**src/rtl/alu_hs_mc_if.sv**
```systemverilog
// ---------------------------------------------------------------------------
// alu_hs_mc_if
// Bundles the request and result handshakes of the alu_hs_mc block.
// Member names are written from the ALU's point of view: i_* are driven
// by the requester/consumer side, o_* are driven by the ALU.
//
// Members:
//   i_reqValid / o_reqReady  request handshake
//   i_mode                   1 = arithmetic, 0 = logical
//   i_cmd                    command code
//   i_opValid                bit0 = operand A valid, bit1 = operand B valid
//   i_opA, i_opB, i_cin      operands and carry/borrow in
//   o_resValid / i_resReady  result handshake
//   o_result                 result word
//   o_err .. o_e             status flags
//   o_busy                   multiplier iterating
//
// Modports: master (command sequencer / result collector), slave (the ALU).
// ---------------------------------------------------------------------------
interface alu_hs_mc_if #(
    parameter int DATA_WIDTH   = 8,
    parameter int CMD_WIDTH    = 4,
    parameter int RESULT_WIDTH = 2 * DATA_WIDTH
);
    logic                    i_reqValid;
    logic                    o_reqReady;
    logic                    i_mode;
    logic [CMD_WIDTH-1:0]    i_cmd;
    logic [1:0]              i_opValid;
    logic [DATA_WIDTH-1:0]   i_opA;
    logic [DATA_WIDTH-1:0]   i_opB;
    logic                    i_cin;
    logic                    o_resValid;
    logic                    i_resReady;
    logic [RESULT_WIDTH-1:0] o_result;
    logic                    o_err;
    logic                    o_oflow;
    logic                    o_cout;
    logic                    o_g;
    logic                    o_l;
    logic                    o_e;
    logic                    o_busy;

    modport master (
        output i_reqValid, i_mode, i_cmd, i_opValid, i_opA, i_opB, i_cin, i_resReady,
        input  o_reqReady, o_resValid, o_result, o_err, o_oflow, o_cout, o_g, o_l, o_e, o_busy
    );

    modport slave (
        input  i_reqValid, i_mode, i_cmd, i_opValid, i_opA, i_opB, i_cin, i_resReady,
        output o_reqReady, o_resValid, o_result, o_err, o_oflow, o_cout, o_g, o_l, o_e, o_busy
    );
endinterface

```
**src/rtl/alu_hs_mc.sv**
```systemverilog
// ---------------------------------------------------------------------------
// alu_hs_mc
// Handshaked ALU holding one transaction in flight. Arithmetic and logical
// commands complete with a registered result one cycle after accept; the two
// multiply commands run an iterative shift-add loop of DATA_WIDTH+1 steps.
// DATA_WIDTH is expected to be a power of two and at least 4.
//
// Ports:
//   i_clk    clock
//   i_reset  synchronous active-high reset, honoured regardless of i_ce
//   i_ce     clock enable; when low every register holds
//   bus      alu_hs_mc_if slave modport (request, result, flags, busy)
// ---------------------------------------------------------------------------
module alu_hs_mc #(
    parameter int DATA_WIDTH   = 8,
    parameter int CMD_WIDTH    = 4,
    parameter int RESULT_WIDTH = 2 * DATA_WIDTH,
    parameter int RA_W         = $clog2(DATA_WIDTH)
) (
    input logic        i_clk,
    input logic        i_reset,
    input logic        i_ce,
    alu_hs_mc_if.slave bus
);
    localparam int DW = DATA_WIDTH;
    localparam int RW = RESULT_WIDTH;
    localparam int MW = DATA_WIDTH + 1;
    localparam int PW = 2 * MW;
    localparam int CW = $clog2(MW);
    localparam logic [CW-1:0] LAST_ITER = CW'(DATA_WIDTH);

    localparam logic [CMD_WIDTH-1:0]
        A_ADD = CMD_WIDTH'(0),  A_SUB = CMD_WIDTH'(1),  A_ADD_CIN = CMD_WIDTH'(2),
        A_SUB_CIN = CMD_WIDTH'(3), A_INC_A = CMD_WIDTH'(4), A_DEC_A = CMD_WIDTH'(5),
        A_INC_B = CMD_WIDTH'(6), A_DEC_B = CMD_WIDTH'(7), A_CMP = CMD_WIDTH'(8),
        A_MUL_INC = CMD_WIDTH'(9), A_MUL_SHL = CMD_WIDTH'(10),
        A_ADD_S = CMD_WIDTH'(11), A_SUB_S = CMD_WIDTH'(12);

    localparam logic [CMD_WIDTH-1:0]
        L_AND = CMD_WIDTH'(0), L_NAND = CMD_WIDTH'(1), L_OR = CMD_WIDTH'(2),
        L_NOR = CMD_WIDTH'(3), L_XOR = CMD_WIDTH'(4), L_XNOR = CMD_WIDTH'(5),
        L_NOT_A = CMD_WIDTH'(6), L_NOT_B = CMD_WIDTH'(7), L_SHR1_A = CMD_WIDTH'(8),
        L_SHL1_A = CMD_WIDTH'(9), L_SHR1_B = CMD_WIDTH'(10), L_SHL1_B = CMD_WIDTH'(11),
        L_ROL = CMD_WIDTH'(12), L_ROR = CMD_WIDTH'(13);

    typedef enum logic [1:0] {S_IDLE, S_MUL, S_DONE} state_t;

    state_t          r_state;
    state_t          w_stateNext;
    logic [CW-1:0]   r_count;
    logic [PW-1:0]   r_mcand;
    logic [MW-1:0]   r_mplier;
    logic [PW-1:0]   r_prod;
    logic [PW-1:0]   w_prodNext;
    logic [RW-1:0]   r_result;
    logic            r_resValid;
    logic            r_err, r_oflow, r_cout, r_g, r_l, r_e;

    logic            w_reqReady;
    logic            w_accept;
    logic [DW-1:0]   w_a, w_b;
    logic [MW-1:0]   w_aExt, w_bExt;
    logic [MW-1:0]   w_add, w_addCin, w_sub, w_subCin, w_bCin;
    logic [MW-1:0]   w_incA, w_decA, w_incB, w_decB;
    logic [MW-1:0]   w_sAdd, w_sSub;
    logic            w_sGt, w_sLt, w_uGt, w_uLt, w_eq;
    logic [RA_W-1:0] w_amt;
    logic [DW-RA_W-1:0] w_rotHigh;
    logic [DW-1:0]   w_rol, w_ror;

    logic [RW-1:0]   w_result;
    logic [DW-1:0]   w_logic;
    logic            w_err, w_oflow, w_cout, w_g, w_l, w_e;
    logic            w_needA, w_needB, w_known, w_isMul;
    logic [PW-1:0]   w_mcandInit;
    logic [MW-1:0]   w_mplierInit;

    // The block is ready when idle, or when it is holding a result that the
    // consumer is taking this very cycle; the latter gives back-to-back
    // throughput of one single-cycle command per clock.
    assign w_reqReady = (r_state == S_IDLE) || ((r_state == S_DONE) && bus.i_resReady);
    assign w_accept   = bus.i_reqValid && w_reqReady && i_ce;

    // Shared arithmetic terms, all computed one bit wider than the operands
    // so that carries and borrows land in bit DATA_WIDTH.
    assign w_a       = bus.i_opA;
    assign w_b       = bus.i_opB;
    assign w_aExt    = {1'b0, w_a};
    assign w_bExt    = {1'b0, w_b};
    assign w_add     = w_aExt + w_bExt;
    assign w_addCin  = w_aExt + w_bExt + MW'(bus.i_cin);
    assign w_sub     = w_aExt - w_bExt;
    assign w_bCin    = w_bExt + MW'(bus.i_cin);
    assign w_subCin  = w_aExt - w_bCin;
    assign w_incA    = w_aExt + MW'(1);
    assign w_decA    = w_aExt - MW'(1);
    assign w_incB    = w_bExt + MW'(1);
    assign w_decB    = w_bExt - MW'(1);
    assign w_sAdd    = {w_a[DW-1], w_a} + {w_b[DW-1], w_b};
    assign w_sSub    = {w_a[DW-1], w_a} - {w_b[DW-1], w_b};
    assign w_sGt     = $signed(w_a) > $signed(w_b);
    assign w_sLt     = $signed(w_a) < $signed(w_b);
    assign w_uGt     = w_a > w_b;
    assign w_uLt     = w_a < w_b;
    assign w_eq      = w_a == w_b;

    // A shift by the full width yields zero, so an amount of 0 returns A.
    assign w_amt     = w_b[RA_W-1:0];
    assign w_rotHigh = w_b[DW-1:RA_W];
    assign w_rol     = (w_a << w_amt) | (w_a >> (DW - int'(w_amt)));
    assign w_ror     = (w_a >> w_amt) | (w_a << (DW - int'(w_amt)));

    // Decode the presented request into the result and flags that will be
    // registered on accept. Operand-valid and unknown-command checks run
    // last and override everything with a bare ERR.
    always_comb begin
        w_result     = '0;
        w_logic      = '0;
        w_err        = 1'b0;
        w_oflow      = 1'b0;
        w_cout       = 1'b0;
        w_g          = 1'b0;
        w_l          = 1'b0;
        w_e          = 1'b0;
        w_needA      = 1'b1;
        w_needB      = 1'b1;
        w_known      = 1'b1;
        w_isMul      = 1'b0;
        w_mcandInit  = '0;
        w_mplierInit = '0;
        if (bus.i_mode) begin
            case (bus.i_cmd)
                A_ADD:     begin w_result = RW'(w_add);    w_cout = w_add[DW];    end
                A_SUB:     begin w_result = RW'(w_sub);    w_oflow = w_uLt;       end
                A_ADD_CIN: begin w_result = RW'(w_addCin); w_cout = w_addCin[DW]; end
                A_SUB_CIN: begin w_result = RW'(w_subCin); w_oflow = (w_aExt < w_bCin); end
                A_INC_A:   begin w_needB = 1'b0; w_result = RW'(w_incA); w_oflow = &w_a;        end
                A_DEC_A:   begin w_needB = 1'b0; w_result = RW'(w_decA); w_oflow = (w_a == '0); end
                A_INC_B:   begin w_needA = 1'b0; w_result = RW'(w_incB); w_oflow = &w_b;        end
                A_DEC_B:   begin w_needA = 1'b0; w_result = RW'(w_decB); w_oflow = (w_b == '0); end
                A_CMP:     begin w_g = w_uGt; w_l = w_uLt; w_e = w_eq; end
                A_MUL_INC: begin
                    w_isMul      = 1'b1;
                    w_mcandInit  = PW'(w_incA);
                    w_mplierInit = w_incB;
                end
                A_MUL_SHL: begin
                    w_isMul      = 1'b1;
                    w_mcandInit  = PW'({w_a, 1'b0});
                    w_mplierInit = w_bExt;
                end
                A_ADD_S: begin
                    w_result = {{(RW-MW){w_sAdd[DW]}}, w_sAdd};
                    w_oflow  = (w_a[DW-1] == w_b[DW-1]) && (w_sAdd[DW-1] != w_a[DW-1]);
                    w_g = w_sGt; w_l = w_sLt; w_e = w_eq;
                end
                A_SUB_S: begin
                    w_result = {{(RW-MW){w_sSub[DW]}}, w_sSub};
                    w_oflow  = (w_a[DW-1] != w_b[DW-1]) && (w_sSub[DW-1] != w_a[DW-1]);
                    w_g = w_sGt; w_l = w_sLt; w_e = w_eq;
                end
                default:   w_known = 1'b0;
            endcase
        end else begin
            case (bus.i_cmd)
                L_AND:    w_logic = w_a & w_b;
                L_NAND:   w_logic = ~(w_a & w_b);
                L_OR:     w_logic = w_a | w_b;
                L_NOR:    w_logic = ~(w_a | w_b);
                L_XOR:    w_logic = w_a ^ w_b;
                L_XNOR:   w_logic = ~(w_a ^ w_b);
                L_NOT_A:  begin w_needB = 1'b0; w_logic = ~w_a;      end
                L_NOT_B:  begin w_needA = 1'b0; w_logic = ~w_b;      end
                L_SHR1_A: begin w_needB = 1'b0; w_logic = w_a >> 1;  end
                L_SHL1_A: begin w_needB = 1'b0; w_logic = w_a << 1;  end
                L_SHR1_B: begin w_needA = 1'b0; w_logic = w_b >> 1;  end
                L_SHL1_B: begin w_needA = 1'b0; w_logic = w_b << 1;  end
                L_ROL:    begin w_logic = w_rol; w_err = |w_rotHigh; end
                L_ROR:    begin w_logic = w_ror; w_err = |w_rotHigh; end
                default:  w_known = 1'b0;
            endcase
            w_result = RW'(w_logic);
        end
        if (!w_known || (bus.i_opValid == 2'b00) ||
            (w_needA && !bus.i_opValid[0]) || (w_needB && !bus.i_opValid[1])) begin
            w_result = '0;
            w_err    = 1'b1;
            w_oflow  = 1'b0;
            w_cout   = 1'b0;
            w_g      = 1'b0;
            w_l      = 1'b0;
            w_e      = 1'b0;
            w_isMul  = 1'b0;
        end
    end

    // Next-state logic. IDLE and DONE share the accept path; DONE falls back
    // to IDLE only when the result is consumed without a new request.
    always_comb begin
        w_stateNext = r_state;
        case (r_state)
            S_IDLE, S_DONE: begin
                if (w_accept)
                    w_stateNext = w_isMul ? S_MUL : S_DONE;
                else if ((r_state == S_DONE) && bus.i_resReady)
                    w_stateNext = S_IDLE;
            end
            S_MUL: begin
                if (r_count == LAST_ITER)
                    w_stateNext = S_DONE;
            end
            default: w_stateNext = S_IDLE;
        endcase
    end

    // State register; reset wins over the clock enable.
    always_ff @(posedge i_clk) begin
        if (i_reset)
            r_state <= S_IDLE;
        else if (i_ce)
            r_state <= w_stateNext;
    end

    assign w_prodNext = r_prod + (r_mplier[0] ? r_mcand : '0);

    // Datapath registers. A single-cycle command registers its result on
    // accept. A multiply loads the shift-add operands on accept, then each
    // MUL cycle adds one partial product; the final step writes the result
    // directly from the adder so RES_VALID appears as the loop finishes.
    always_ff @(posedge i_clk) begin
        if (i_reset) begin
            r_count    <= '0;
            r_mcand    <= '0;
            r_mplier   <= '0;
            r_prod     <= '0;
            r_result   <= '0;
            r_resValid <= 1'b0;
            r_err      <= 1'b0;
            r_oflow    <= 1'b0;
            r_cout     <= 1'b0;
            r_g        <= 1'b0;
            r_l        <= 1'b0;
            r_e        <= 1'b0;
        end else if (i_ce) begin
            if (w_accept) begin
                if (w_isMul) begin
                    r_count    <= '0;
                    r_mcand    <= w_mcandInit;
                    r_mplier   <= w_mplierInit;
                    r_prod     <= '0;
                    r_resValid <= 1'b0;
                end else begin
                    r_result   <= w_result;
                    r_err      <= w_err;
                    r_oflow    <= w_oflow;
                    r_cout     <= w_cout;
                    r_g        <= w_g;
                    r_l        <= w_l;
                    r_e        <= w_e;
                    r_resValid <= 1'b1;
                end
            end else if (r_state == S_MUL) begin
                r_prod   <= w_prodNext;
                r_mcand  <= r_mcand << 1;
                r_mplier <= r_mplier >> 1;
                r_count  <= r_count + CW'(1);
                if (r_count == LAST_ITER) begin
                    r_result   <= w_prodNext[RW-1:0];
                    r_oflow    <= |w_prodNext[PW-1:RW];
                    r_err      <= 1'b0;
                    r_cout     <= 1'b0;
                    r_g        <= 1'b0;
                    r_l        <= 1'b0;
                    r_e        <= 1'b0;
                    r_resValid <= 1'b1;
                end
            end else if ((r_state == S_DONE) && bus.i_resReady) begin
                r_resValid <= 1'b0;
            end
        end
    end

    assign bus.o_reqReady = w_reqReady;
    assign bus.o_resValid = r_resValid;
    assign bus.o_result   = r_result;
    assign bus.o_err      = r_err;
    assign bus.o_oflow    = r_oflow;
    assign bus.o_cout     = r_cout;
    assign bus.o_g        = r_g;
    assign bus.o_l        = r_l;
    assign bus.o_e        = r_e;
    assign bus.o_busy     = (r_state == S_MUL);
endmodule

```
**src/flat_wrapper.sv**
```systemverilog
// flat-port wrapper written by rule: the top's interface ports become plain ports
module alu_hs_mc_flat 
#(
    parameter int DATA_WIDTH   = 8,
    parameter int CMD_WIDTH    = 4,
    parameter int RESULT_WIDTH = 2 * DATA_WIDTH,
    parameter int RA_W         = $clog2(DATA_WIDTH)
)
  (i_clk, i_reset, i_ce, bus_i_reqValid, bus_i_mode, bus_i_cmd, bus_i_opValid, bus_i_opA, bus_i_opB, bus_i_cin, bus_i_resReady, bus_o_reqReady, bus_o_resValid, bus_o_result, bus_o_err, bus_o_oflow, bus_o_cout, bus_o_g, bus_o_l, bus_o_e, bus_o_busy);
  alu_hs_mc_if #(.DATA_WIDTH(DATA_WIDTH), .CMD_WIDTH(CMD_WIDTH), .RESULT_WIDTH(RESULT_WIDTH)) bus_i ();
  input logic i_clk;
  input logic i_reset;
  input logic i_ce;
  input wire logic [$bits(bus_i.i_reqValid)-1:0] bus_i_reqValid;
  input wire logic [$bits(bus_i.i_mode)-1:0] bus_i_mode;
  input wire logic [$bits(bus_i.i_cmd)-1:0] bus_i_cmd;
  input wire logic [$bits(bus_i.i_opValid)-1:0] bus_i_opValid;
  input wire logic [$bits(bus_i.i_opA)-1:0] bus_i_opA;
  input wire logic [$bits(bus_i.i_opB)-1:0] bus_i_opB;
  input wire logic [$bits(bus_i.i_cin)-1:0] bus_i_cin;
  input wire logic [$bits(bus_i.i_resReady)-1:0] bus_i_resReady;
  output wire logic [$bits(bus_i.o_reqReady)-1:0] bus_o_reqReady;
  output wire logic [$bits(bus_i.o_resValid)-1:0] bus_o_resValid;
  output wire logic [$bits(bus_i.o_result)-1:0] bus_o_result;
  output wire logic [$bits(bus_i.o_err)-1:0] bus_o_err;
  output wire logic [$bits(bus_i.o_oflow)-1:0] bus_o_oflow;
  output wire logic [$bits(bus_i.o_cout)-1:0] bus_o_cout;
  output wire logic [$bits(bus_i.o_g)-1:0] bus_o_g;
  output wire logic [$bits(bus_i.o_l)-1:0] bus_o_l;
  output wire logic [$bits(bus_i.o_e)-1:0] bus_o_e;
  output wire logic [$bits(bus_i.o_busy)-1:0] bus_o_busy;
  assign bus_i.i_reqValid = bus_i_reqValid;
  assign bus_i.i_mode = bus_i_mode;
  assign bus_i.i_cmd = bus_i_cmd;
  assign bus_i.i_opValid = bus_i_opValid;
  assign bus_i.i_opA = bus_i_opA;
  assign bus_i.i_opB = bus_i_opB;
  assign bus_i.i_cin = bus_i_cin;
  assign bus_i.i_resReady = bus_i_resReady;
  assign bus_o_reqReady = bus_i.o_reqReady;
  assign bus_o_resValid = bus_i.o_resValid;
  assign bus_o_result = bus_i.o_result;
  assign bus_o_err = bus_i.o_err;
  assign bus_o_oflow = bus_i.o_oflow;
  assign bus_o_cout = bus_i.o_cout;
  assign bus_o_g = bus_i.o_g;
  assign bus_o_l = bus_i.o_l;
  assign bus_o_e = bus_i.o_e;
  assign bus_o_busy = bus_i.o_busy;
  alu_hs_mc #(.DATA_WIDTH(DATA_WIDTH), .CMD_WIDTH(CMD_WIDTH), .RESULT_WIDTH(RESULT_WIDTH), .RA_W(RA_W)) u_core (.i_clk(i_clk), .i_reset(i_reset), .i_ce(i_ce), .bus(bus_i));
endmodule
```
**config.mk**
```make
export PLATFORM = asap7
export DESIGN_NAME = alu_hs_mc_flat
export DESIGN_NICKNAME = d
export VERILOG_FILES = /design/src/rtl/alu_hs_mc_if.sv /design/src/rtl/alu_hs_mc.sv /design/src/flat_wrapper.sv
export SDC_FILE = /design/constraint.sdc
export NUM_CORES = 1
export LEC_CHECK = 0
export BUFFER_PORTS_ARGS = -buffer_cell BUFx2_ASAP7_75t_R
export CAP_MARGIN = 0
export CORE_AREA = 0.8 0.8 19.6 17.9
export CORNER = TC
export DETAILED_ROUTE_END_ITERATION = 12
export DIE_AREA = 0 0 20.4 18.7
export SETUP_SLACK_MARGIN = 50.0
export SLEW_MARGIN = 10
export SYNTH_ARGS = -nofsm -noshare
export SYNTH_HDL_FRONTEND = slang
export SYNTH_SLANG_ARGS = --single-unit
```
**constraint.sdc**
```tcl
# times in ps, capacitances in fF
create_clock -name i_clk -period 730 [get_ports i_clk]
set_input_delay 146 -clock i_clk [delete_from_list [all_inputs] [get_ports i_clk]]
set_output_delay 146 -clock i_clk [all_outputs]
set_load 2 [all_outputs]
```
Word level (Yosys, flattened, before mapping)
Cells that the tools add are included.

word-level totals
  input bits = 29
  logic and storage cells = 194
  register bits after elaboration = 74
  output and inout port bits = 25

operators by class
  shift-type cells = 4
  equal/unequal tests = 26
  add/sub/neg operators = 14
  multiplexer cells = 81
  reductions and logical operators = 41
  magnitude comparators = 5
  bitwise operators = 10

operator list
  cell                   number
  $pmux W16 S10          1
  $mux W18               8
  $pmux W8 S14           1
  $mux W16               6
  $mux W1                47
  $not A8 Y8             5
  $mux W9                4
  $pmux W9 S2            2
  $shl A8 B32 Y8         1
  $shr A8 B32 Y8         1
  $eq A4 B4 Y1 const B   7
  $or A8 B8 Y8           3
  $add A18 B18 Y18       1
  $add A8 B1 Y9 const B  2
  $add A8 B8 Y9          2
  $sub A8 B1 Y9 const B  2
  $sub A8 B8 Y9          2
  $eq A4 B3 Y1 const B   4
  $gt A8 B8 Y1           2
  $logic_not A8 Y1       2
  $lt A8 B8 Y1           2
  $reduce_and A8 Y1      2
  $reduce_or A14 Y1      1
  $reduce_or A2 Y1       7
  other kinds (37)       66

Depth between registers and ports, before layout
Gate-level depths: netlist of run 1.

  depth after elaboration = 12
  mapped depth = 18
  depth with buffers taken out = 14

Worst setup path before layout of run 1
No wires, ideal clock.

  kind = input to register
  start = in bus_i_opB[0]
  end = reg u_core.r_result[7], in the netlist u_core.bus.o_result[7]
  setup slack = 30.2 ps
  stages = 18
  data required time = 709.5 ps
  library setup time = 20.5 ps
  data arrival time = 679.3 ps
  buffers on the path = 4
  cells stage by stage = BUFx2 -> BUFx2 -> BUFx2 -> BUFx2 -> AND2x2 -> XNOR2x2 -> FAx1 -> INVx1 -> FAx1 -> AO21x1 -> AND2x2 -> AO32x1 -> AOI221x1 -> MAJx2 -> OA21x2 -> XNOR2x2 -> AO221x1 -> AO32x1

between the ends
  word-level cells in the longest chain between the ends = 8
  elaborated cells between the ends (all ways) = 22
  those cells by class = add/sub (10); shift (4); mux (6); bitwise (2)

ends and longest elaborated chain
  element                                                                line                RTL
  start, declared                                                        flat_wrapper.sv:19  input wire logic [$bits(bus_i.i_opB)-1:0] bus_i_opB;
  parallel branches: the longest is 4 deep, another holds $add A8 B1 Y9  -
  $mux W16 *                                                             alu_hs_mc.sv:131    if (bus.i_mode) begin
  $mux W16 *                                                             alu_hs_mc.sv:184    if (!w_known || (bus.i_opValid == 2'b00) ||
  $mux W16 *                                                             alu_hs_mc.sv:246    if (w_isMul) begin
  $mux W16 *                                                             alu_hs_mc.sv:245    if (w_accept) begin
  end signal, assigned                                                   alu_hs_mc.sv:253    r_result <= w_result;
  end signal, assigned                                                   alu_hs_mc.sv:268    r_result <= w_prodNext[RW-1:0];
  end, declared                                                          alu_hs_mc.sv:55     logic [RW-1:0] r_result;

Mark *: on every way between the ends. The select of a mux whose other input is x is not followed.
A chain may end at the register's enable or synchronous reset.

Worst setup path after layout of run 1
  start = in bus_i_cin
  end = reg u_core.r_result[7], in the netlist u_core.bus.o_result[7]

between the ends
  word-level cells in the longest chain between the ends = 7
  elaborated cells between the ends (all ways) = 8
  those cells by class = add/sub (3); mux (5)

ends and longest elaborated chain
  element          line                RTL
  start, declared  flat_wrapper.sv:20  input wire logic [$bits(bus_i.i_cin)-1:0] bus_i_cin;
  $add A8 B1 Y9    alu_hs_mc.sv:93     assign w_bCin = w_bExt + MW'(bus.i_cin);
  $sub A8 B9 Y9    alu_hs_mc.sv:94     assign w_subCin = w_aExt - w_bCin;
  $pmux W16 S10 *  alu_hs_mc.sv:132    case (bus.i_cmd)
  $mux W16 *       alu_hs_mc.sv:131
  $mux W16 *       alu_hs_mc.sv:184
  $mux W16 *       alu_hs_mc.sv:246
  $mux W16 *       alu_hs_mc.sv:245

Mark *: on every way between the ends. The rest lies on a longest branch, timed or not. The select of a mux whose other input is x is not followed.

==> impl_metrics.yaml, run 1 <==
setup_path:
  cpPeakStageDelay_ps: 52
  crit_path_cell_trace: "BUFx2, AND2x2, XNOR2x2, FAx1, INVx1, FAx1, AO21x1, AND2x2, AO32x1, AOI221x1, MAJx2, OA21x2, XNOR2x2, AO221x1, AO32x1"
  critPathBufInv: 2
  critical_path.top_delay_family: "compound AO/OA/AOI/OAI gates"
  start_kind: "primary input"
  worst_ep_required_time_ps: 784
  crit_path_end_kind: "flip-flop"
  crit_type: "in2reg"
  slowest_stage: "FAx1"
  critPathMaxFanout: 10
  crit_arrival_ps: 621
  r2r_slack_ps: 224
outcome:
  status: "finished, final reports clean"
clocking:
  cts_tree: "done"
  cts_root_buf: "BUFx4"
  cts_sinks: 74
  cts_made_buffers: 9
  cts_buffer_depth: 2
  clk_latency_ps: 67
  h-tree-depth: 3
  cts_resized: 0
  cts_hold_buf: 0
  postCtsSetupBuffers: 0
  clk_pin_slew_ps: 27
detailed_routing:
  initialDrtViolationCount: 333
  drc: 0
  vias: 11800
  viasPerCell: 9.13
  routed_wl_mm: 3.98
  wl_per_cell_um: 3.07
  first_pass_iters: 4
  ant_nets: 0
floorplan:
  die_h_um: 18.7
  start_util_pct: 43.2
  dieWidth_um: 20.4
  ioPinCount: 54
  dieArea_sq_um: 381
  core_sq_um: 319
  rows: 63
final_layout:
  regArea_sq_um: 21.6
  multi_input_area_sq_um: 103
  stdcell_area_sq_um: 141
  drive_above_1_share_pct: 42.4
  stdcell_count: 1297
  area_growth_syn_to_layout_pct: 2.51
  antennaDiodeCount: 0
  nets: 1203
  fillers: 1659
sta:
  rsz0062_at_grt: "false"
  period_needed_ps: 567
  setup_viol: 0
  finalHoldViolCount: 0
  post-route-period-util_pct: 77.6
  slew_viol_final: 0
  fmax_mhz: 1760
  slew-limit-headroom_pct: 34.8
  hold_ws_ps: 59.0
  worstMarginPinSlew_ps: 209
  tns_ps: 0
  fin_worst_skew_ps: 5.94
synthesis:
  syn_area_sq_um: 138
  ys_types: 45
  synth_most_common_cell: "BUFx2"
  synthFlopType: "DFFHQNx1"
  postSynthRegisterBits: 74
  yosys_warnings: 1
  synth.area.top_cells: "DFFHQNx1 (16%), XNOR2x2 (8.6%), AO21x1 (5.7%)"
  synth_top_area_share_pct: 15.7
  ys_top_cells_by_count: "BUFx2 (96), INVx1 (93), AO21x1 (89), DFFHQNx1 (74), XNOR2x2 (74)"
  synthArstFlopShare_pct: 0
  netlist_instances: 1187
  ys_seq_area_share_pct: 15.7
  syn_avg_cell_area_sq_um: 0.116
  synth_nets: 1224
  synth_top_cell_by_area: "DFFHQNx1"
place:
  io_buffers: 53
  dp_hpwl_mm: 2.94
  place_congestion: 0.645
  place_area_sq_um: 139
  post-place-cells: 1281
global_routing:
  overflow: 0
  grt_pass1_vias: 10000
  grt_max_degree: 53
  grt_pass1_wl_mm: 5.83
  track_usage_pct: 12.4
hold_path:
  hold_class: "reg2reg"
run:
  max_cap_viol_count: 0
power:
  irDropWorstVdd_uv: 1880
  power.density_nw_per_um2: 2850
  leakagePower_uw: 0.124
## worst paths after layout
kind	start	end	cells after the start
min	u_core.r_mplier[5]$_SDFFE_PP0P_	u_core.r_mplier[5]$_SDFFE_PP0P_	1
max	bus_i_cin	u_core.bus.o_result[7]$_SDFFE_PP0P_	15
min reg2reg	u_core.r_mplier[5]$_SDFFE_PP0P_	u_core.r_mplier[5]$_SDFFE_PP0P_	1
max reg2reg	u_core.r_mcand[0]$_SDFFE_PP0P_	u_core.bus.o_oflow$_SDFFE_PP0P_	14
## per-layer routing
metal	routed length, um	global-route usage [%]	up-vias
M6	0	0	0
M1	-	-	4230
M5	113	2.38	2
M4	468	3.19	116
M7	0	0	-
M2	1540	30.6	6536
M3	1860	24.2	957
## kinds of logic after synthesis
group | count (synthesis) | share of synthesized area (%)
buffers and inverters | 211 | 9.65
adder cells (fa/ha/maj) | 32 | 3.48
flip-flops | 74 | 15.7
AO/OA/AOI/OAI | 401 | 35.2
AND/OR/NAND/NOR | 373 | 24.8
XOR/XNOR | 96 | 11.2
## registers in the layout (all words and copies together), names as in the netlist
signal,count
u_core.r_mplier,9
u_core.r_mcand,18
u_core.r_state,2
u_core.bus.o_resValid,1
u_core.bus.o_result,16
u_core.r_count,4
u_core.r_prod,18
u_core.bus.o_cout,1
u_core.bus.o_err,1
u_core.bus.o_oflow,1
u_core.bus.o_l,1
u_core.bus.o_e,1
u_core.bus.o_g,1
## worst register-to-register path: stages, from the launching register on
cell and delay (ps):
DFFHQNx1 65, OR2x2 33, MAJx2 32, MAJx2 34, NOR2x1 16, FAx1 36
OR2x2 35, MAJx2 28, OAI22x1 21, AO21x1 34, OA21x2 39, XOR2x2 37
AO33x2 39, OA21x2 25, AOI221x1 14
## cell usage in the layout, fill, tap and decap left out, types with 30 or more instances in the layout
master,count
AND2x2,64
AND3x1,50
AO21x1,89
AO221x1,32
BUFx2,55
BUFx3,30
DFFHQNx1,73
INVx1,93
NAND2x1,73
NOR2x1,49
OA211x2,63
OA21x2,71
OAI21x1,30
OR2x2,40
OR3x1,38
XNOR2x2,74
## power by group
part | switching [uW] | internal (uW)
clock | 46.3 | 58.8
combinational | 87.3 | 75.0
sequential | 7.46 | 127
total | 141 | 261
## per-stage QoR
stage | power [uW] | worst slack (ps) | util [%]
floorplan | 280 | 50.0 | -
global placement | 300 | 99.6 | 43.5
detailed placement | 300 | 96.9 | 43.5
CTS | 401 | 172 | 44.2
global route | 413 | 156 | 44.2
finish | 402 | 163 | 44.2
## final cells by class
| type | instances | area share [%] |
|---|---|---|
| Multi-Input combinational cell | 902 | 72.8 |
| Sequential cell | 74 | 15.3 |
| Timing Repair Buffer | 83 | 4.60 |
| Inverter | 96 | 3.02 |
| Tap cell | 126 | 2.61 |
| Clock buffer | 14 | 1.52 |
| Clock inverter | 2 | 0.103 |
Note: power is estimated with default switching activity, not from simulation.
==> run 2: changes to the inputs <==
--- a/config.mk
+++ b/config.mk
@@ -5,12 +5,13 @@
 export SDC_FILE = /design/constraint.sdc
 export NUM_CORES = 1
 export LEC_CHECK = 0
+export ABC_AREA = 1
 export BUFFER_PORTS_ARGS = -buffer_cell BUFx2_ASAP7_75t_R
 export CAP_MARGIN = 0
-export CORE_AREA = 0.8 0.8 19.6 17.9
+export CORE_AREA = 0.8 0.8 19.6 18
 export CORNER = TC
 export DETAILED_ROUTE_END_ITERATION = 12
-export DIE_AREA = 0 0 20.4 18.7
+export DIE_AREA = 0 0 20.4 18.8
 export SETUP_SLACK_MARGIN = 50.0
 export SLEW_MARGIN = 10
 export SYNTH_ARGS = -nofsm -noshare
==> constraint.sdc (replaced) <==
# times in ps, capacitances in fF
create_clock -name i_clk -period 456 [get_ports i_clk]
set_input_delay 91.2 -clock i_clk [delete_from_list [all_inputs] [get_ports i_clk]]
set_output_delay 91.2 -clock i_clk [all_outputs]
set_load 2 [all_outputs]
==> impl_metrics.yaml, run 2 <==
outcome:
  status: "finished, final reports clean"
sta:
  tns_ps: 0
  period_needed_ps: 389
  slew-limit-headroom_pct: 53.0
  worstMarginPinSlew_ps: 150
  finalHoldViolCount: 0
  worst_slack_ps: 67.3
  fin_worst_skew_ps: 6.37
  slew_viol_final: 0
  post-route-period-util_pct: 85.3
  rsz0062_at_grt: "false"
  fmax_mhz: 2570
  setup_viol: 0
detailed_routing:
  wl_m4_um: 616
  routed_wl_mm: 4.11
  vias: 12000
  wl_m2_mm: 1.62
  wl_m3_mm: 1.82
  viasPerCell: 7.95
  initialDrtViolationCount: 267
  ant_nets: 0
  drc: 0
  first_pass_iters: 6
  wl_per_cell_um: 2.71
final_layout:
  fillers: 1787
  area_growth_syn_to_layout_pct: 10.3
  drive_above_1_share_pct: 32.9
  final_common_cell: "INVx1"
  antennaDiodeCount: 0
  nets: 1421
  final_util_pct: 47.9
  final_cell_mix: "INVx1 (153), NOR2x1 (120), AO21x1 (113), NAND2x1 (108), AOI21x1 (96)"
synthesis:
  yosys_warnings: 1
  postSynthRegisterBits: 74
  syn_area_sq_um: 138
  syn_avg_cell_area_sq_um: 0.108
  synth_top_cell_by_area: "DFFHQNx1"
  synth.area.top_cells: "DFFHQNx1 (16%), AOI21x1 (8.1%), NOR2x1 (7.7%)"
  ys_types: 43
  netlist_instances: 1286
  ys_top_cells_by_count: "INVx1 (159), NOR2x1 (121), NAND2x1 (115), AO21x1 (113), AOI21x1 (96)"
  synthArstFlopShare_pct: 0
  ys_seq_area_share_pct: 15.6
  synth_most_common_cell: "INVx1"
  synth_top_area_share_pct: 15.6
  synth_nets: 1323
  synthFlopType: "DFFHQNx1"
setup_path:
  crit_path_end_kind: "flip-flop"
  worst_ep_required_time_ps: 509
  cpPeakStageDelay_ps: 60
  critPathBufInv: 3
  slowest_stage: "DFFHQNx1"
  start_kind: "flip-flop"
  critical_path.top_delay_family: "compound AO/OA/AOI/OAI gates"
  cpMostUsedCell: "AOI21x1"
  crit_path_cell_trace: "BUFx10, OAI21x1, AOI21x1, AOI21x1, FAx1, INVx1, NAND3x1, AOI21x1, OAI21x1, BUFx3, NAND3x1, AOI21x1, AOI21x1"
  critPathMaxFanout: 24
  crit_arrival_ps: 441
  crit_type: "reg2reg"
clocking:
  cts_root_buf: "BUFx4"
  cts_sinks: 74
  cts_hold_buf: 0
  clk_pin_slew_ps: 30
  cts_buffer_depth: 2
  clk_latency_ps: 68
  cts_made_buffers: 9
  h-tree-depth: 3
  cts_tree: "done"
place:
  dp_hpwl_mm: 3.33
  place_congestion: 0.660
  io_buffers: 53
  pre_cts_ws_ps: 6.21
power:
  p_switching_uw: 257
  totalPowerFinal_uw: 658
  combPwrFrac_pct: 42.1
  p_int_uw: 401
  p_sw_share_pct: 39.0
  irDropWorstVdd_uv: 1780
  leakagePower_uw: 0.138
  pwr-share-seq_pct: 31.8
  pwr-share-clk_pct: 26.1
  power.density_nw_per_um2: 4320
global_routing:
  grt_pass1_vias: 10300
  grt_pass1_wl_mm: 6.00
  overflow: 0
  grt_max_degree: 39
  track_usage_pct: 12.9
floorplan:
  core_sq_um: 319
  rows: 63
  dieArea_sq_um: 384
  ioPinCount: 54
  start_util_pct: 43.4
  die_h_um: 18.8
  dieWidth_um: 20.4
hold_path:
  hold_class: "reg2reg"
run:
  max_cap_viol_count: 0
## run 2: changes by cell type after synthesis, moves of 22 or more
cell | previous run | this run
AO21x1 | 89 | 113
AOI21x1 | 14 | 96
BUFx2 | 96 | 43
INVx1 | 93 | 159
NAND2x1 | 73 | 115
NOR2x1 | 49 | 121
OA211x2 | 63 | 8
OA21x2 | 71 | 93
OAI21x1 | 30 | 89
OR2x2 | 40 | 6
XNOR2x2 | 74 | 8
## run 2: path summary, 6_finish.rpt
check                             startpoint                               to  slack [ps]  cells after the start
max          u_core.r_mplier[0]$_SDFFE_PP0P_  u_core.bus.o_oflow$_SDFFE_PP0P_          67                     13
max reg2reg  u_core.r_mplier[0]$_SDFFE_PP0P_  u_core.bus.o_oflow$_SDFFE_PP0P_          67                     13
min           u_core.r_count[1]$_SDFFE_PP0P_   u_core.r_count[1]$_SDFFE_PP0P_          59                      1
min reg2reg   u_core.r_count[1]$_SDFFE_PP0P_   u_core.r_count[1]$_SDFFE_PP0P_          59                      1
## run 2: metrics by stage
stage	hold WS, ps	instances	instance area [sq um]
CTS	59.1	1511	152
floorplan	56.7	1286	140
detailed placement	59.9	1494	149
global placement	59.1	1494	149
finish	59.3	1515	153
global route	57.6	1515	153
## run 2: final cells by class
type | instances | area, sq um | area share, %
clock inverter | 5 | 0.773 | 0.507
tap | 126 | 3.67 | 2.41
sequential | 74 | 21.6 | 14.1
timing repair buffer | 153 | 13.0 | 8.50
inverter | 180 | 8.50 | 5.57
multi-input combinational | 966 | 103 | 67.7
clock buffer | 11 | 1.79 | 1.18
## run 2: routing by layer
metal	vias up	GRT usage (%)	share of wire [%]
M3	904	23.8	44
M4	75	5.06	15
M6	0	0	0.024
M7	-	0	0
M1	4513	-	-
M5	4	1.57	1.4
M2	6543	32.5	39
## run 2: power groups by stage
stage               logic [uW]  clock network [uW]  registers [uW]
detailed placement         273                   0             218
CTS                        274                 173             209
finish                     277                 172             209
floorplan                  223                   0             217
global placement           272                   0             217
global route               287                 179             210
## run 2: what timing repair did
| action | in CTS | in global routing |
|---|---|---|
| pin swaps | 1 | 4 |
| setup buffers | 1 | 4 |
| gates cloned | 0 | 0 |
| endpoints found under the hold margin | 0 | 0 |
| endpoints found under the setup margin | 2 | 5 |
| resized for setup | 2 | 5 |
## run 2: kinds of logic (layout without fill, tap and decap cells)
group / count (synthesis) / in the layout / share of synthesized area (%)
buffers and inverters: 246 / 349 / 10.1
adders and majority gates: 14 / 14 / 1.75
xor gates and xnor gates: 38 / 38 / 4.41
and+or+nand+nor: 444 / 444 / 30.7
DFF: 74 / 74 / 15.6
AOI/OAI and AO/OA: 470 / 470 / 37.4
==> run 3: changes to the inputs <==
--- a/config.mk
+++ b/config.mk
@@ -12,6 +12,8 @@
 export CORNER = TC
 export DETAILED_ROUTE_END_ITERATION = 12
 export DIE_AREA = 0 0 20.4 18.8
+export MAX_ROUTING_LAYER = M5
+export REMOVE_ABC_BUFFERS = 1
 export SETUP_SLACK_MARGIN = 50.0
 export SLEW_MARGIN = 10
 export SYNTH_ARGS = -nofsm -noshare
==> impl_metrics.yaml, run 3 (synthesis results as in run 2) <==
outcome:
  status: "finished, final reports clean"
detailed_routing:
  wl_per_cell_um: 2.57
  wl_m2_mm: 1.49
  drc: 0
  routed_wl_mm: 3.93
  vias: 12000
  wl_m3_mm: 1.91
  viasPerCell: 7.84
  ant_nets: 0
  initialDrtViolationCount: 252
  first_pass_iters: 4
  wl_m4_um: 415
setup_path:
  crit_path_end_kind: "flip-flop"
  start_kind: "flip-flop"
  slowest_stage: "DFFHQNx1"
  critPathMaxFanout: 11
  worst_ep_required_time_ps: 508
  crit_type: "reg2reg"
  crit_path_cell_trace: "BUFx3, BUFx2, OA21x2, NOR2x1, NAND2x1, NOR2x1, NAND3x1, AOI21x1, OAI21x1, NAND2x1, AOI21x1, AOI21x1, AOI21x1"
  crit_arrival_ps: 442
  cpMostUsedCell: "AOI21x1"
  critical_path.top_delay_family: "compound AO/OA/AOI/OAI gates"
  cpPeakStageDelay_ps: 71
  critPathBufInv: 2
floorplan:
  dieArea_sq_um: 384
  core_sq_um: 319
  dieWidth_um: 20.4
  rows: 63
  die_h_um: 18.8
  ioPinCount: 54
  start_util_pct: 43.4
clocking:
  cts_sinks: 74
  clk_latency_ps: 65
  cts_made_buffers: 9
  clk_pin_slew_ps: 26
  cts_root_buf: "BUFx4"
  h-tree-depth: 3
  cts_tree: "done"
  cts_buffer_depth: 2
final_layout:
  final_common_cell: "INVx1"
  fillers: 1787
  antennaDiodeCount: 0
  drive_above_1_share_pct: 32.4
  multi_input_area_sq_um: 103
  regArea_sq_um: 21.6
  final_cell_mix: "INVx1 (158), NOR2x1 (121), NAND2x1 (115), AO21x1 (113), BUFx3 (105)"
  area_growth_syn_to_layout_pct: 10.2
  stdcell_count: 1528
  nets: 1434
sta:
  finalHoldViolCount: 0
  post-route-period-util_pct: 85.5
  period_needed_ps: 390
  worstMarginPinSlew_ps: 152
  slew_viol_final: 0
  fmax_mhz: 2560
  rsz0062_at_grt: "false"
  setup_viol: 0
  worst_slack_ps: 66.1
  slew-limit-headroom_pct: 52.6
  tns_ps: 0
  fin_worst_skew_ps: 4.19
power:
  p_int_uw: 381
  p_switching_uw: 247
  power.density_nw_per_um2: 4120
  combPwrFrac_pct: 43.9
  irDropWorstVdd_uv: 2570
  pwr-share-seq_pct: 33.3
  pwr-share-clk_pct: 22.8
  leakagePower_uw: 0.138
  p_sw_share_pct: 39.4
place:
  dp_hpwl_mm: 3.15
  io_buffers: 53
  pre_cts_ws_ps: 3.70
  place_congestion: 0.807
  post-place-cells: 1505
global_routing:
  overflow: 0
  grt_pass1_wl_mm: 5.88
  grt_pass1_vias: 10500
  grt_max_degree: 40
  track_usage_pct: 16.2
hold_path:
  hold_class: "reg2reg"
run:
  max_cap_viol_count: 0
-- run 3: layout make-up --
cell class                 instances  share of cell area, %
clock inverter                     6                  0.373
sequential                        74                   14.2
inverter                         180                   5.46
clock buffer                      10                  0.890
timing repair buffer             166                   9.28
multi-input combinational        966                   67.4
tap                              126                   2.41
-- run 3: worst paths after layout --
| path | cells past startpoint | to | slack (ps) | start |
|---|---|---|---|---|
| hold reg to reg | 1 | u_core.r_prod[4]$_SDFFE_PP0P_ | 58 | u_core.r_prod[4]$_SDFFE_PP0P_ |
| setup reg to reg | 13 | u_core.bus.o_oflow$_SDFFE_PP0P_ | 66 | u_core.r_mplier[0]$_SDFFE_PP0P_ |
| hold / removal | 1 | u_core.r_prod[4]$_SDFFE_PP0P_ | 58 | u_core.r_prod[4]$_SDFFE_PP0P_ |
| setup / recovery | 13 | u_core.bus.o_oflow$_SDFFE_PP0P_ | 66 | u_core.r_mplier[0]$_SDFFE_PP0P_ |
-- run 3: routing by layer --
| metal | part of all wire (%) | global-route usage (%) | vias to the layer above |
|---|---|---|---|
| M6 | 0 | - | 0 |
| M7 | 0 | - | - |
| M4 | 11 | 2.19 | 106 |
| M3 | 49 | 25.4 | 812 |
| M1 | - | - | 4539 |
| M5 | 3.0 | 2.68 | 0 |
| M2 | 38 | 29.8 | 6517 |
-- run 3: what timing repair did --
item | in CTS | in global routing
pin swaps | 0 | 2
setup buffers | 1 | 5
cloned | 0 | 1
hold buffers | 0 | 0
gates resized for setup | 1 | 1
endpoints found under the setup margin | 5 | 5
-- run 3: stage by stage --
step	area [sq um]	utilization, %	power (uW)	hold WS, ps
final	152	47.8	628	58.1
after global placement	150	47.0	488	57.9
after detailed placement	150	47.0	488	58.7
after floorplan	133	-	416	56.7
after CTS	152	47.6	626	58.3
after global routing	152	47.8	646	58.4
-- run 3: power by group through the flow --
stage	Combinational [uW]	Clock [uW]	Sequential, uW
after global placement	270	0	218
after detailed placement	271	0	218
after global routing	286	150	210
after CTS	272	145	209
after floorplan	198	0	218
final	276	143	209
